**src/rtl/mult_div_unit.sv**
```systemverilog
// Iterative radix-2 multiply/divide unit producing the HI/LO pair, one result bit per cycle.
// Optional feature: define MDU_EARLY_EXIT_EN to let multiplies finish once the multiplier is exhausted.
module mult_div_unit #(
    parameter int WIDTH = 32
) (
    input  logic             clk,
    input  logic             rst_n,
    input  logic             start,
    input  logic [1:0]       op,
    input  logic [WIDTH-1:0] op_a,
    input  logic [WIDTH-1:0] op_b,
    output logic             busy,
    output logic             done,
    output logic [WIDTH-1:0] hi,
    output logic [WIDTH-1:0] lo
);
    localparam int CW = $clog2(WIDTH);

    typedef enum logic [1:0] {IDLE, RUN, FINISH} state_t;

    state_t               state;
    logic [CW-1:0]        count;
    logic                 is_div;
    logic                 neg_res;
    logic                 neg_rem;
    logic [2*WIDTH-1:0]   acc;
    logic [2*WIDTH-1:0]   mcand;
    logic [WIDTH-1:0]     mplier;
    logic [WIDTH-1:0]     rem;
    logic [WIDTH-1:0]     quo;
    logic [WIDTH-1:0]     divisor;

    logic                 is_signed;
    logic [WIDTH-1:0]     a_abs;
    logic [WIDTH-1:0]     b_abs;
    logic [WIDTH:0]       rem_shift;
    logic [WIDTH-1:0]     rem_diff;
    logic                 fits;
    logic                 early_exit;
    logic [2*WIDTH-1:0]   mul_fix;
    logic [WIDTH-1:0]     quo_fix;
    logic [WIDTH-1:0]     rem_fix;

    // Signed ops run on magnitudes; the most-negative value maps onto itself, which is its correct unsigned magnitude.
    assign is_signed = ~op[0];
    assign a_abs     = (is_signed && op_a[WIDTH-1]) ? -op_a : op_a;
    assign b_abs     = (is_signed && op_b[WIDTH-1]) ? -op_b : op_b;

    assign rem_shift = {rem, quo[WIDTH-1]};
    assign fits      = rem_shift >= {1'b0, divisor};
    assign rem_diff  = rem_shift[WIDTH-1:0] - divisor;

    assign mul_fix   = neg_res ? -acc : acc;
    assign quo_fix   = neg_res ? -quo : quo;
    assign rem_fix   = neg_rem ? -rem : rem;

`ifdef MDU_EARLY_EXIT_EN
    assign early_exit = ~is_div & (mplier == '0);
`else
    assign early_exit = 1'b0;
`endif

    // Multiply accumulates a left-shifting multiplicand, so stopping early leaves the product exact.
    always_ff @(posedge clk or negedge rst_n) begin
        if (!rst_n) begin
            state   <= IDLE;
            count   <= '0;
            is_div  <= 1'b0;
            neg_res <= 1'b0;
            neg_rem <= 1'b0;
            acc     <= '0;
            mcand   <= '0;
            mplier  <= '0;
            rem     <= '0;
            quo     <= '0;
            divisor <= '0;
            busy    <= 1'b0;
            done    <= 1'b0;
            hi      <= '0;
            lo      <= '0;
        end else begin
            done <= 1'b0;
            case (state)
                IDLE: begin
                    if (start) begin
                        is_div  <= op[1];
                        neg_res <= is_signed & (op_a[WIDTH-1] ^ op_b[WIDTH-1]);
                        neg_rem <= is_signed & op_a[WIDTH-1];
                        acc     <= '0;
                        mcand   <= {{WIDTH{1'b0}}, a_abs};
                        mplier  <= b_abs;
                        rem     <= '0;
                        quo     <= a_abs;
                        divisor <= b_abs;
                        count   <= '0;
                        busy    <= 1'b1;
                        state   <= RUN;
                    end
                end
                RUN: begin
                    if (early_exit) begin
                        state <= FINISH;
                    end else begin
                        if (is_div) begin
                            rem <= fits ? rem_diff : rem_shift[WIDTH-1:0];
                            quo <= {quo[WIDTH-2:0], fits};
                        end else begin
                            if (mplier[0]) begin
                                acc <= acc + mcand;
                            end
                            mcand  <= mcand << 1;
                            mplier <= mplier >> 1;
                        end
                        count <= count + CW'(1);
                        if (count == CW'(WIDTH - 1)) begin
                            state <= FINISH;
                        end
                    end
                end
                FINISH: begin
                    if (is_div) begin
                        hi <= rem_fix;
                        lo <= quo_fix;
                    end else begin
                        hi <= mul_fix[2*WIDTH-1:WIDTH];
                        lo <= mul_fix[WIDTH-1:0];
                    end
                    done  <= 1'b1;
                    busy  <= 1'b0;
                    state <= IDLE;
                end
                default: begin
                    state <= IDLE;
                    busy  <= 1'b0;
                end
            endcase
        end
    end
endmodule

```
**config.mk**
```make
export PLATFORM = asap7
export DESIGN_NAME = mult_div_unit
export DESIGN_NICKNAME = d
export VERILOG_FILES = /design/src/rtl/mult_div_unit.sv
export SDC_FILE = /design/constraint.sdc
export NUM_CORES = 1
export LEC_CHECK = 0
export BUFFER_PORTS_ARGS = -buffer_cell BUFx4_ASAP7_75t_R
export CAP_MARGIN = 20
export CORE_ASPECT_RATIO = 1.5
export CORE_MARGIN = 1.2
export CORE_UTILIZATION = 60
export CORNER = TC
export CTS_BUF_LIST = BUFx4_ASAP7_75t_R
export DETAILED_ROUTE_END_ITERATION = 16
export PLACE_DENSITY = 0.79
export SYNTH_ARGS = -nofsm -noshare
export SYNTH_HDL_FRONTEND = slang
export SYNTH_SLANG_ARGS = --single-unit
```
**constraint.sdc**
```tcl
# times in ps, capacitances in fF
create_clock -name clk -period 520 [get_ports clk]
set_input_delay 52 -clock clk [delete_from_list [all_inputs] [get_ports clk]]
set_output_delay 52 -clock clk [all_outputs]
set_load 10 [all_outputs]
```
Word-level counts from Yosys, hierarchy flattened
Index checks and enable logic that the tools add are counted.
{"block": "op_classes", "addsub": 8, "magnitude_cmp": 1, "n_bitwise": 5, "n_mux": 32, "reduce_logical": 11, "n_eq_ne": 8}
{"operator": "32-bit 2-to-1 mux", "n": 13}
{"operator": "64-bit 2-to-1 mux", "n": 6}
{"operator": "64-bit one-hot mux with 2 select lines", "n": 2}
{"operator": "32-bit one-hot mux with 2 select lines", "n": 3}
{"operator": "32-bit negation", "n": 4}
{"operator": "64-bit adder", "n": 1}
{"operator": "64-bit negation", "n": 1}
{"operator": "33-bit by 32-bit >= comparator with 1-bit output", "n": 1}
{"operator": "32-bit subtractor", "n": 1}
{"operator": "2-bit inequality test (second input constant)", "n": 5}
{"operator": "5-bit one-hot mux with 2 select lines", "n": 1}
{"operator": "2-bit AND reduction", "n": 4}
{"operator": "3-bit AND reduction", "n": 2}
{"operator": "5-bit by 1-bit adder with 5-bit output (second input constant)", "n": 1}
{"operator": "5-bit equality test (second input constant)", "n": 1}
{"operator": "5-bit 2-to-1 mux", "n": 1}
{"operator": "2-bit 2-to-1 mux", "n": 2}
{"operator": "2-bit one-hot mux with 2 select lines", "n": 1}
{"operator": "4-bit AND reduction", "n": 1}
{"operator": "1-bit bitwise AND", "n": 2}
{"operator": "2-bit by 1-bit equality test with 1-bit output (second input constant)", "n": 1}
{"operator": "2-bit equality test (second input constant)", "n": 1}
{"operator": "1-bit logical AND", "n": 2}
{"operator": "2-bit logical NOT", "n": 1}
{"operator": "5 further kinds", "n": 7}
{"block": "word_totals", "out_inout_bits": 66, "input_bits": 69, "reg_bits": 332}

Logic depth before layout (Yosys ltp)
Gate-level depths: netlist of run 1.
{"block": "logic_depth", "ltp_word": 5, "mapped_depth": 13, "ltp_nobuf": 13}

Worst setup path after synthesis of run 1
OpenSTA, ideal clock, no wires.
{"block": "synth_path", "path_kind": "register to register", "from": "reg quo[31]", "to": "reg rem[20]", "setup_ps": 8.7, "path_buffers": 0, "stages_incl_launch_ff": 13, "path_slack_ps": 61.5, "arrival_ps": 449.8, "t_required_ps": 511.3, "synth_period_minus_slack_ps": 458.5, "cell_sequence": "DFFASRHQNx1 NAND2x1 FAx1 OR2x2 OA211x2 OR4x1 AND3x1 OA211x2 OA21x2 XNOR2x2 AND3x1 XNOR2x2 AO32x1"}
{"block": "synth_between", "elab_chain_cells": 4, "word_cells_on_any_way": 5}
{"item": "start, declared", "line_no": "30", "text": "logic [WIDTH-1:0] quo;"}
{"item": "start signal, assigned", "line_no": "93", "text": "quo <= a_abs;"}
{"item": "start signal, assigned", "line_no": "106", "text": "quo <= {quo[WIDTH-2:0], fits};"}
{"item": "32-bit subtractor or 33-bit by 32-bit >= comparator with 1-bit output (tied branches)", "line_no": "51, 50"}
{"item": "32-bit 2-to-1 mux (*)", "line_no": "105", "text": "rem <= fits ? rem_diff : rem_shift[WIDTH-1:0];"}
{"item": "32-bit 2-to-1 mux (*)", "line_no": "104", "text": "if (is_div) begin"}
{"item": "32-bit one-hot mux with 2 select lines (*)", "line_no": "83", "text": "case (state)"}
{"item": "end signal, assigned", "line_no": "105"}
{"item": "end, declared", "line_no": "29", "text": "logic [WIDTH-1:0] rem;"}
Every way passes the cells marked *; elsewhere a longest branch is shown, timed or not. The select of a mux whose other input is x is not followed.
A chain may end at the register's enable or synchronous reset.

Worst setup path after layout of run 1
{"block": "layout_path", "from": "reg divisor[10]", "to": "reg rem[25]"}
{"block": "layout_between", "elab_chain_cells": 4, "word_cells_on_any_way": 5}
{"item": "start, declared", "line_no": "31", "text": "logic [WIDTH-1:0] divisor;"}
{"item": "start signal, assigned", "line_no": "94", "text": "divisor <= b_abs;"}
{"item": "32-bit subtractor or 33-bit by 32-bit >= comparator with 1-bit output (tied branches)", "line_no": "51, 50"}
{"item": "32-bit 2-to-1 mux (*)", "line_no": "105"}
{"item": "32-bit 2-to-1 mux (*)", "line_no": "104"}
{"item": "32-bit one-hot mux with 2 select lines (*)", "line_no": "83"}
Marks and branches as above.

==> metrics, run 1 <==
Slew Limit Fails=64; CTS tree=done; Post-CTS Setup Repair Bufs=0; RSZ-0062 raised after global routing=no; WS Path Type=flip-flop to flip-flop; Cells after DPL=roughly 3800; R2R depth=11; Tot Pwr=6.85 mW; Skew-Pair Late Insertion Delay=111 ps; IO buf count=134; pre-CTS setup slack=23.6 ps; relative slew slack=-5.31%; Fmax=1.96 GHz; worst reg2reg endpoint=rem[25]; Worst-Margin Slew=337 ps; Residual DRC=0; row cnt=120; area grow syn2layout=9.45%; HPWL after detailed placement=8400 um; routed wl M3=5980 um; status=complete, but fails checks; Starting Density=60.7%; most frequent cells in the layout=340 x AO21x1, 332 x DFFASRHQNx1, 332 x TIEHIx1, 249 x XNOR2x2, 230 x INVx1; WHS Path Cells=5; number of placed I/O pins=about 140; Clock Skew=8.62 ps; flops & latches, synth=~330; first-pass GRT wire length=16600 um; setup violators final=0; fin cells=3965; Critical Path RT=621 ps; hold_buf cts=46; Tmin final=511 ps; Worst Hold Class=input pin to flip-flop; syn avg cell area=0.132 um^2; Final #Nets=roughly 3800; vias in the first global route=30500; initial DRC count=between 800 and 900; final wirelength=about 11000 um; DIE WIDTH=24.2 um; hold path endpoint=mcand[8]; die height=35.1 um; vias post-DR=33700; DR pass1 iterations=5; core box area=705 um^2; CP startpoint kind=flip-flop; reg2reg setup slack=9 ps; Syn Inst Count=3253; CP Max Fanout=22; GPL Wtd Cong=0.678; Post-synth top flop=DFFASRHQNx1; crit path DAT=612 ps; # diodes=0; M4 Wirelength=about 1300 um; Peak VDD IR=0.00712 V; Final TNS setup=0 ps; clock-pin slew on the worst setup and hold paths=20 ps; grt ovf=0; Final WS setup=9.38 ps; period utilisation layout=98.2%; sequential fraction of the synthesis area=between 20% and 30%; Synth Cell Area=428 um^2; antenna viol nets, final=0; routed vias/inst=around 8.5; gr usage total=15.1%; CTS max path bufs=3; PD cells=14600 nW/um^2; failing checks=slew limit; average routed wire per standard cell=2.79 um; Max Cap Violations=0; worst min-delay path startpoint=op_a[8]; CTS Sinks=332; M2 Wirelength=roughly 3300 um; most common cell after layout, fill and taps aside=AO21x1; root buffer cell=BUFx4; layout cell share with drive strength beyond 1=about 38%; endpoints failing hold=0; Post-synth ARST share=100%; distinct cell type count after synthesis=47; CTS buffer count=between 50 and 60; largest net degree at the start of global routing=107; leakage=~370 nW; Worst R2R Start=divisor[10]; Crit. End Element=flip-flop; die area=850 um^2; yosys warns=1; htree depth=2
[Yosys cell counts (40+ instances only)]
cell type	count	area, um^2
NOR2x1	50	4.37
AND4x1	86	8.78
AO21x1	341	29.8
AO221x1	55	8.02
BUFx2	261	19.0
AOI21x1	85	9.91
AND3x1	171	15.0
OAI21x1	164	19.1
OR3x1	78	6.82
INVx1	232	10.1
XNOR2x2	249	39.9
AND2x2	191	16.7
MAJx2	54	7.09
NAND2x1	166	14.5
XOR2x2	114	18.3
OA211x2	104	12.1
OA21x2	163	16.6
DFFASRHQNx1	332	126
AO32x1	40	4.67
OR2x2	90	7.87
OAI22x1	43	6.27
[flip-flops by register name, summed over array words and instances (netlist names)]
| name | count |
|---|---|
| acc | 64 |
| mcand | 64 |
| divisor | 32 |
| hi | 32 |
| lo | 32 |
| mplier | 32 |
| quo | 32 |
| rem | 32 |
| count | 5 |
| state | 2 |
| busy | 1 |
| done | 1 |
| is_div | 1 |
| neg_rem | 1 |
| neg_res | 1 |
[power breakdown]
part	switching (mW)	internal (mW)
clock	0.284	0.270
sequential	0.435	1.12
combinational	2.50	2.24
[worst max-delay path: stages, from the launching register on]
cell and delay (ps):
DFFASRHQNx1 80, XNOR2x2 45, AND4x1 45, AND3x1 35
AND4x1 35, AOI211x1 23, NAND3x1 35, OA31x2 71
NAND2x1 17, BUFx3 40, OR3x1 36, AO32x1 30
[area by class of cell]
cell class / count / area, um^2
Fill cell: 3594 / 237
Multi-Input combinational cell: 2410 / 271
Tap cell: 240 / 7.00
Timing Repair Buffer: 328 / 30.8
Clock buffer: 78 / 7.96
Clock inverter: 12 / 0.714
Tie cell: 332 / 14.5
Sequential cell: 332 / 126
Inverter: 233 / 10.2
[worst max-delay path by stage]
stage	start	endpoint	slack [ps]	cells after the start
after floorplan	quo[31]	rem[20]	61	12
after global placement	rem[25]	rem[25]	30	11
after detailed placement	rem[25]	rem[23]	24	11
after CTS	divisor[10]	rem[25]	17	11
after global routing	rem[25]	rem[23]	2	11
final	divisor[10]	rem[25]	9	11
[cells by family (layout without fill, tap and decap cells)]
kind of cell | Yosys count | after routing | synth area share [%]
buffers and inverters | 510 | 651 | 7.19
and+or+nand+nor | 898 | 898 | 19.2
xor gates and xnor gates | 365 | 365 | 13.7
other | 1 | 332 | 0.0102
AOI/OAI and AO/OA | 1091 | 1091 | 28.7
DFF | 332 | 332 | 29.4
adders and majority gates | 56 | 56 | 1.75
[per-stage QoR]
step	utilization (%)	hold slack, ps	area (um^2)
floorplan	-	30.8	442
global placement	64.6	55.5	456
detailed placement	64.6	56.4	456
CTS	66.3	0.315	468
global route	66.4	2.36	468
finish	66.4	8.04	468
[layer usage]
metal	global-route usage, %	up-vias	share of wire, %
M1	-	12000	-
M2	31.4	18700	30
M3	34.3	2672	54
M4	2.81	324	12
M5	4.09	18	3.9
M6	0	10	0.15
M7	0.275	-	0.24
(Power assumes the default switching activity.)
==> run 2: changes to the inputs <==
--- a/config.mk
+++ b/config.mk
@@ -9,11 +9,12 @@
 export CAP_MARGIN = 20
 export CORE_ASPECT_RATIO = 1.5
 export CORE_MARGIN = 1.2
-export CORE_UTILIZATION = 60
+export CORE_UTILIZATION = 64
 export CORNER = TC
 export CTS_BUF_LIST = BUFx4_ASAP7_75t_R
 export DETAILED_ROUTE_END_ITERATION = 16
-export PLACE_DENSITY = 0.79
+export PLACE_DENSITY = 0.83
+export REMOVE_ABC_BUFFERS = 1
 export SYNTH_ARGS = -nofsm -noshare
 export SYNTH_HDL_FRONTEND = slang
 export SYNTH_SLANG_ARGS = --single-unit
==> run 2 against run 1 <==
Compared with the run above: the flow now finishes without violations; global-route usage grew 0.42 points; sequential power barely moved; register-to-register slack better by 7 ps.
==> metrics, run 2 (synthesized netlist as in run 1, its figures left out) <==
HPWL after detailed placement=8040 um (-4.2%); RSZ-0062 raised after global routing=no; layout cell share with drive strength beyond 1=38.4% (-0.066 points); CTS max path bufs=3 (unchanged); core box area=660 um^2 (-6.5%); DIE WIDTH=23.5 um (-2.9%); largest net degree at the start of global routing=134 (+25%); R2R depth=11 (unchanged); DR pass1 iterations=5 (unchanged); Cells after DPL=3808 (-0.29%); status=completed; Worst R2R Start=divisor[10]; crit path DAT=590 ps (-22 ps); Crit. End Element=flip-flop; WS Path Type=flip-flop to flip-flop; most common cell after layout, fill and taps aside=AO21x1; IO buf count=134 (unchanged); Peak VDD IR=0.00652 V (-8.5%); clock-pin slew on the worst setup and hold paths=20 ps (about the same); die height=34.1 um (-3.0%); fin cells=3953 (-0.30%); FILL cells=3277 (-8.8%); Slew Limit Fails=0 (-100%); average routed wire per standard cell=2.70 um (-3.2%); Worst-Margin Slew=242 ps (-95.2 ps); Residual DRC=0 (unchanged); vias post-DR=33700 (-0.062%); period utilisation layout=96.8% (-1.4 points); area post-placement=455 um^2 (about the same); antenna viol nets, final=0 (unchanged); WHS Path Cells=5 (unchanged); Worst Hold Class=input pin to flip-flop; Tot Pwr=6.83 mW (-0.33%); Final #Nets=3761 (-0.11%); final wirelength=10700 um (-3.5%); Final TNS setup=0 ps (unchanged); GPL Wtd Cong=0.663 (-2.2%); Tmin final=504 ps (-7.12 ps); number of placed I/O pins=135 (unchanged); fin area=468 um^2 (about the same); Clock Skew=8.58 ps (-0.0418 ps); die area=801 um^2 (-5.7%); PD cells=14600 nW/um^2 (-0.32%); htree depth=2 (unchanged); Starting Density=64.9% (+4.2 points); first-pass GRT wire length=16100 um (-2.5%); routed vias/inst=8.52 (+0.24%); hold path endpoint=mcand[8]; gr usage total=15.5% (+0.42 points); # diodes=0 (unchanged); CTS buffer count=55 (-3.5%); root buffer cell=BUFx4; leakage=375 nW (+0.26%); Skew-Pair Late Insertion Delay=108 ps (-3 ps); vias in the first global route=30700 (+0.66%); Largest regs=acc (64), mcand (64); endpoints failing hold=0 (unchanged); CP Max Fanout=12 (-45%); reg2reg setup slack=16 ps (+7 ps); worst min-delay path startpoint=op_a[8]; Max Cap Violations=0 (unchanged); CTS tree=done; relative slew slack=24.4% (+30 points); CP startpoint kind=flip-flop; setup violators final=0 (unchanged); initial DRC count=1065 (+22%); most frequent cells in the layout=340 x AO21x1, 332 x DFFASRHQNx1, 332 x TIEHIx1, 249 x XNOR2x2, 230 x INVx1; Fmax=1.99 GHz (+1.4%); area grow syn2layout=9.44% (about the same); grt ovf=0 (unchanged); worst reg2reg endpoint=rem[11]; row cnt=116 (-3.3%); Critical Path RT=607 ps (-15 ps); CTS Sinks=332 (unchanged)
[run 2: through the flow]
step                      utilization, %  worst slack, ps  hold slack, ps
after floorplan                        -             -727            30.8
after global placement              69.0             21.0            55.9
after detailed placement            69.0             18.7            56.4
after CTS                           70.9             23.4          0.0796
after global routing                71.0             9.79            1.12
final                               71.0             16.5            9.57
[run 2: repair_timing]
item                                    CTS  global route
hold endpoints to repair                187            24
setup buffers                             0             0
endpoints found under the setup margin    0             0
hold buffers                             50             6
[run 2: power breakdown]
group          switching (mW)  internal [mW]  leakage [nW]  total [mW]
Sequential              0.451           1.11          53.5        1.57
Clock                   0.281          0.263          9.69       0.545
Combinational            2.48           2.24           312        4.72
[run 2: critical path: stages (launching register included)]
cell and delay, ps:
DFFASRHQNx1 81, XNOR2x2 45, AND4x1 46, AND3x1 37, AND4x1 36, AOI211x1 23
NAND3x1 36, OA31x2 44, BUFx6f 27, AND2x2 42, AND3x1 33, AO221x1 22
[run 2: area by class of cell]
cell class              instances  area (um^2)  share of cell area, %
clock buffers                  76         7.76                   1.66
clock inverters                12        0.700                  0.149
inverters                     233         10.2                   2.19
multi-input cells            2410          271                   57.9
flip-flops and latches        332          126                   26.9
well taps                     232         6.77                   1.44
tie cells                     332         14.5                   3.10
repair buffers                326         31.2                   6.66
[run 2: worst max-delay path by stage]
stage                      from    endpoint  cells past startpoint
detailed placement      op_b[3]  mplier[24]                     11
finish              divisor[10]     rem[11]                     11
CTS                 divisor[10]     rem[17]                     11
floorplan                is_div      acc[0]                      6
global placement        op_b[3]  mplier[24]                     11
global route        divisor[10]     rem[17]                     11
[run 2: routing by layer]
layer  wire (um)  share of wire (%)  vias up  global-route usage [%]
M7             0                  0        -                       0
M5           447                4.2        6                    4.25
M4          1370                 13      355                    2.83
M6             9              0.084        0                       0
M1             -                  -    12000                       -
M3          5760                 54     2776                    35.3
M2          3090                 29    18600                    32.5
==> run 3: changes to the inputs <==
--- a/config.mk
+++ b/config.mk
@@ -6,13 +6,13 @@
 export NUM_CORES = 1
 export LEC_CHECK = 0
 export BUFFER_PORTS_ARGS = -buffer_cell BUFx4_ASAP7_75t_R
-export CAP_MARGIN = 20
 export CORE_ASPECT_RATIO = 1.5
 export CORE_MARGIN = 1.2
 export CORE_UTILIZATION = 64
 export CORNER = TC
 export CTS_BUF_LIST = BUFx4_ASAP7_75t_R
 export DETAILED_ROUTE_END_ITERATION = 16
+export GPL_TIMING_DRIVEN = 0
 export PLACE_DENSITY = 0.83
 export REMOVE_ABC_BUFFERS = 1
 export SYNTH_ARGS = -nofsm -noshare
==> run 3 against run 2 <==
Compared with the run above: the flow now finishes with violations (slew limit); core utilization increased by 0.46 points; critical path depth is 1 lower; combinational power hardly changed; critical path type unchanged; critical endpoint is now rem[24]; largest power group unchanged; highest routed layer unchanged.
==> metrics, run 3 (synthesized netlist as in run 1, its figures left out) <==
pre-CTS setup slack=-250 ps (-268 ps); vias in the first global route=30300 (-1.4%); antenna viol nets, final=0 (unchanged); Slew Limit Fails=46 (+46); Min Hold Slack=8.06 ps (-1.52 ps); Tmin final=519 ps (+15.8 ps); CTS Sinks=332 (unchanged); gr usage total=15.0% (-0.48 points); endpoints failing hold=0 (unchanged); CTS buffer count=56 (+1.8%); leakage=384 nW (+2.5%); PD cells=14700 nW/um^2 (+0.57%); CP startpoint kind=flip-flop; fin area=471 um^2 (+0.65%); Internal=3.71 mW (+2.6%); Clock Skew=9.97 ps (+1.39 ps); routed vias/inst=8.58 (+0.72%); M4 Wirelength=1250 um (-8.8%); clock-pin slew on the worst setup and hold paths=20 ps (about the same); slowest library cell on the worst path=DFFASRHQNx1; routed wl M3=5710 um (-0.87%); Sw Ratio=46.3% (-0.72 points); first-pass GRT wire length=15800 um (-2.1%); number of placed I/O pins=135 (unchanged); Starting Density=64.9% (unchanged); RSZ-0062 raised after global routing=yes; grt ovf=0 (unchanged); layout cell share with drive strength beyond 1=37.8% (-0.64 points); WP buf/inv=0 (-1); Final #Nets=3717 (-1.2%); P_sw=3.20 mW (-0.33%); Residual DRC=0 (unchanged); Reg power frac=24.7% (+1.8 points); relative slew slack=-19.2% (-44 points); core box area=660 um^2 (unchanged); GPL Wtd Cong=0.672 (+1.4%); die area=801 um^2 (unchanged); CP top delay family=simple AND/OR/NAND/NOR gates; HPWL after detailed placement=7950 um (-1.2%); Logic pwr share=67.8% (-1.3 points); largest net degree at the start of global routing=109 (-19%); crit path DAT=607 ps (+17 ps); Util after Layout=71.5% (+0.46 points); failing checks=slew limit; period utilisation layout=99.9% (+3.0 points); initial DRC count=874 (-18%); WS Path Type=flip-flop to flip-flop; htree depth=2 (unchanged); M2 Wirelength=3020 um (-2.1%); DR pass1 iterations=5 (unchanged); Worst Hold Class=input pin to flip-flop; final wirelength=10500 um (-2.0%); FILL cells=3295 (+0.55%); CP Cell Sequence=XNOR2x2, AND4x1, AND3x1, AND4x1, AOI211x1, NAND3x1, OA31x2, AND2x2, AND3x1, AO221x1; Clock power frac=7.6% (-0.4 points); average routed wire per standard cell=2.68 um (-0.70%); area grow syn2layout=10.1%; Crit. End Element=flip-flop; CP max stage delay=88 ps (+7 ps); IO buf count=134 (unchanged); setup violators final=0 (unchanged); Cells after DPL=3729 (-2.1%); Largest regs=acc (64), mcand (64); vias post-DR=33500 (-0.58%); Peak VDD IR=0.00596 V (-8.5%); Final WS setup=0.714 ps (-15.8 ps); Critical Path RT=608 ps (about the same); row cnt=116 (unchanged); fin cells=3902 (-1.3%); Fmax=1.93 GHz (-3.0%); die height=34.1 um (unchanged); CTS tree=done; Worst-Margin Slew=382 ps (+140 ps); most frequent cells in the layout=339 x AO21x1, 332 x DFFASRHQNx1, 332 x TIEHIx1, 249 x XNOR2x2, 229 x INVx1; CP Max Fanout=11 (-1); area post-placement=455 um^2 (about the same); status=complete, but fails checks; # diodes=0 (unchanged); root buffer cell=BUFx4; most common cell after layout, fill and taps aside=AO21x1; Top Layer Used=M6; Skew-Pair Late Insertion Delay=110 ps (+2 ps); CTS max path bufs=3 (unchanged); DIE WIDTH=23.5 um (unchanged); Max Cap Violations=0 (unchanged)
==> run 3: timing repair <==
| item | 4_1_cts | 5_1_grt |
|---|---|---|
| setup buffers | 5 | 28 |
| hold endpoints to repair | 167 | 2 |
| hold buffers | 52 | 1 |
| setup endpoints to repair | 201 | 61 |
| gates cloned | 1 | 2 |
| pin swaps | 0 | 5 |
==> run 3: power groups by stage <==
stage	clock, mW	sequential [mW]	combinational (mW)
3_5_place_dp	0	1.74	4.53
2_1_floorplan	0	1.68	3.81
3_3_place_gp	0	1.79	4.27
5_1_grt	0.550	1.73	4.83
6_report	0.523	1.71	4.69
4_1_cts	0.522	1.71	4.57
==> run 3: metrics by stage <==
| step | TNS (ps) | power [mW] |
|---|---|---|
| 3_3_place_gp | -245973 | 6.06 |
| 6_report | 0 | 6.92 |
| 4_1_cts | 0 | 6.81 |
| 3_5_place_dp | -18198 | 6.26 |
| 5_1_grt | -1.96 | 7.11 |
| 2_1_floorplan | -135012 | 5.49 |
==> run 3: final cells by class <==
class	count	area [um^2]	area share, %
multi-input combinational	2413	272	57.8
sequential	332	126	26.7
timing repair buffer	278	33.9	7.19
tie	332	14.5	3.08
inverter	233	10.2	2.17
clock buffer	71	7.25	1.54
tap	232	6.77	1.44
clock inverter	11	0.642	0.136
==> run 3: worst min-delay path, stage by stage <==
cell and delay, ps:
BUFx4 23, AOI21x1 9, OA21x2 22, AO221x1 19, OAI21x1 8
==> run 3: per-layer routing <==
metal	track usage (%)	up-vias
M4	2.64	388
M3	34.5	2779
M1	-	11900
M5	4.10	8
M6	0	0
M7	0	-
M2	31.2	18400
==> run 3: worst paths after layout <==
path	from	cells past startpoint	to	slack, ps
max	rem[12]	10	rem[24]	0.7
min	op_a[8]	5	mcand[8]	8
max reg2reg	rem[12]	10	rem[24]	0.7
min reg2reg	hi[9]	1	hi[9]	56
max in group asynchronous	rst_n	7	mcand[9]	256
min in group asynchronous	rst_n	5	acc[52]	10
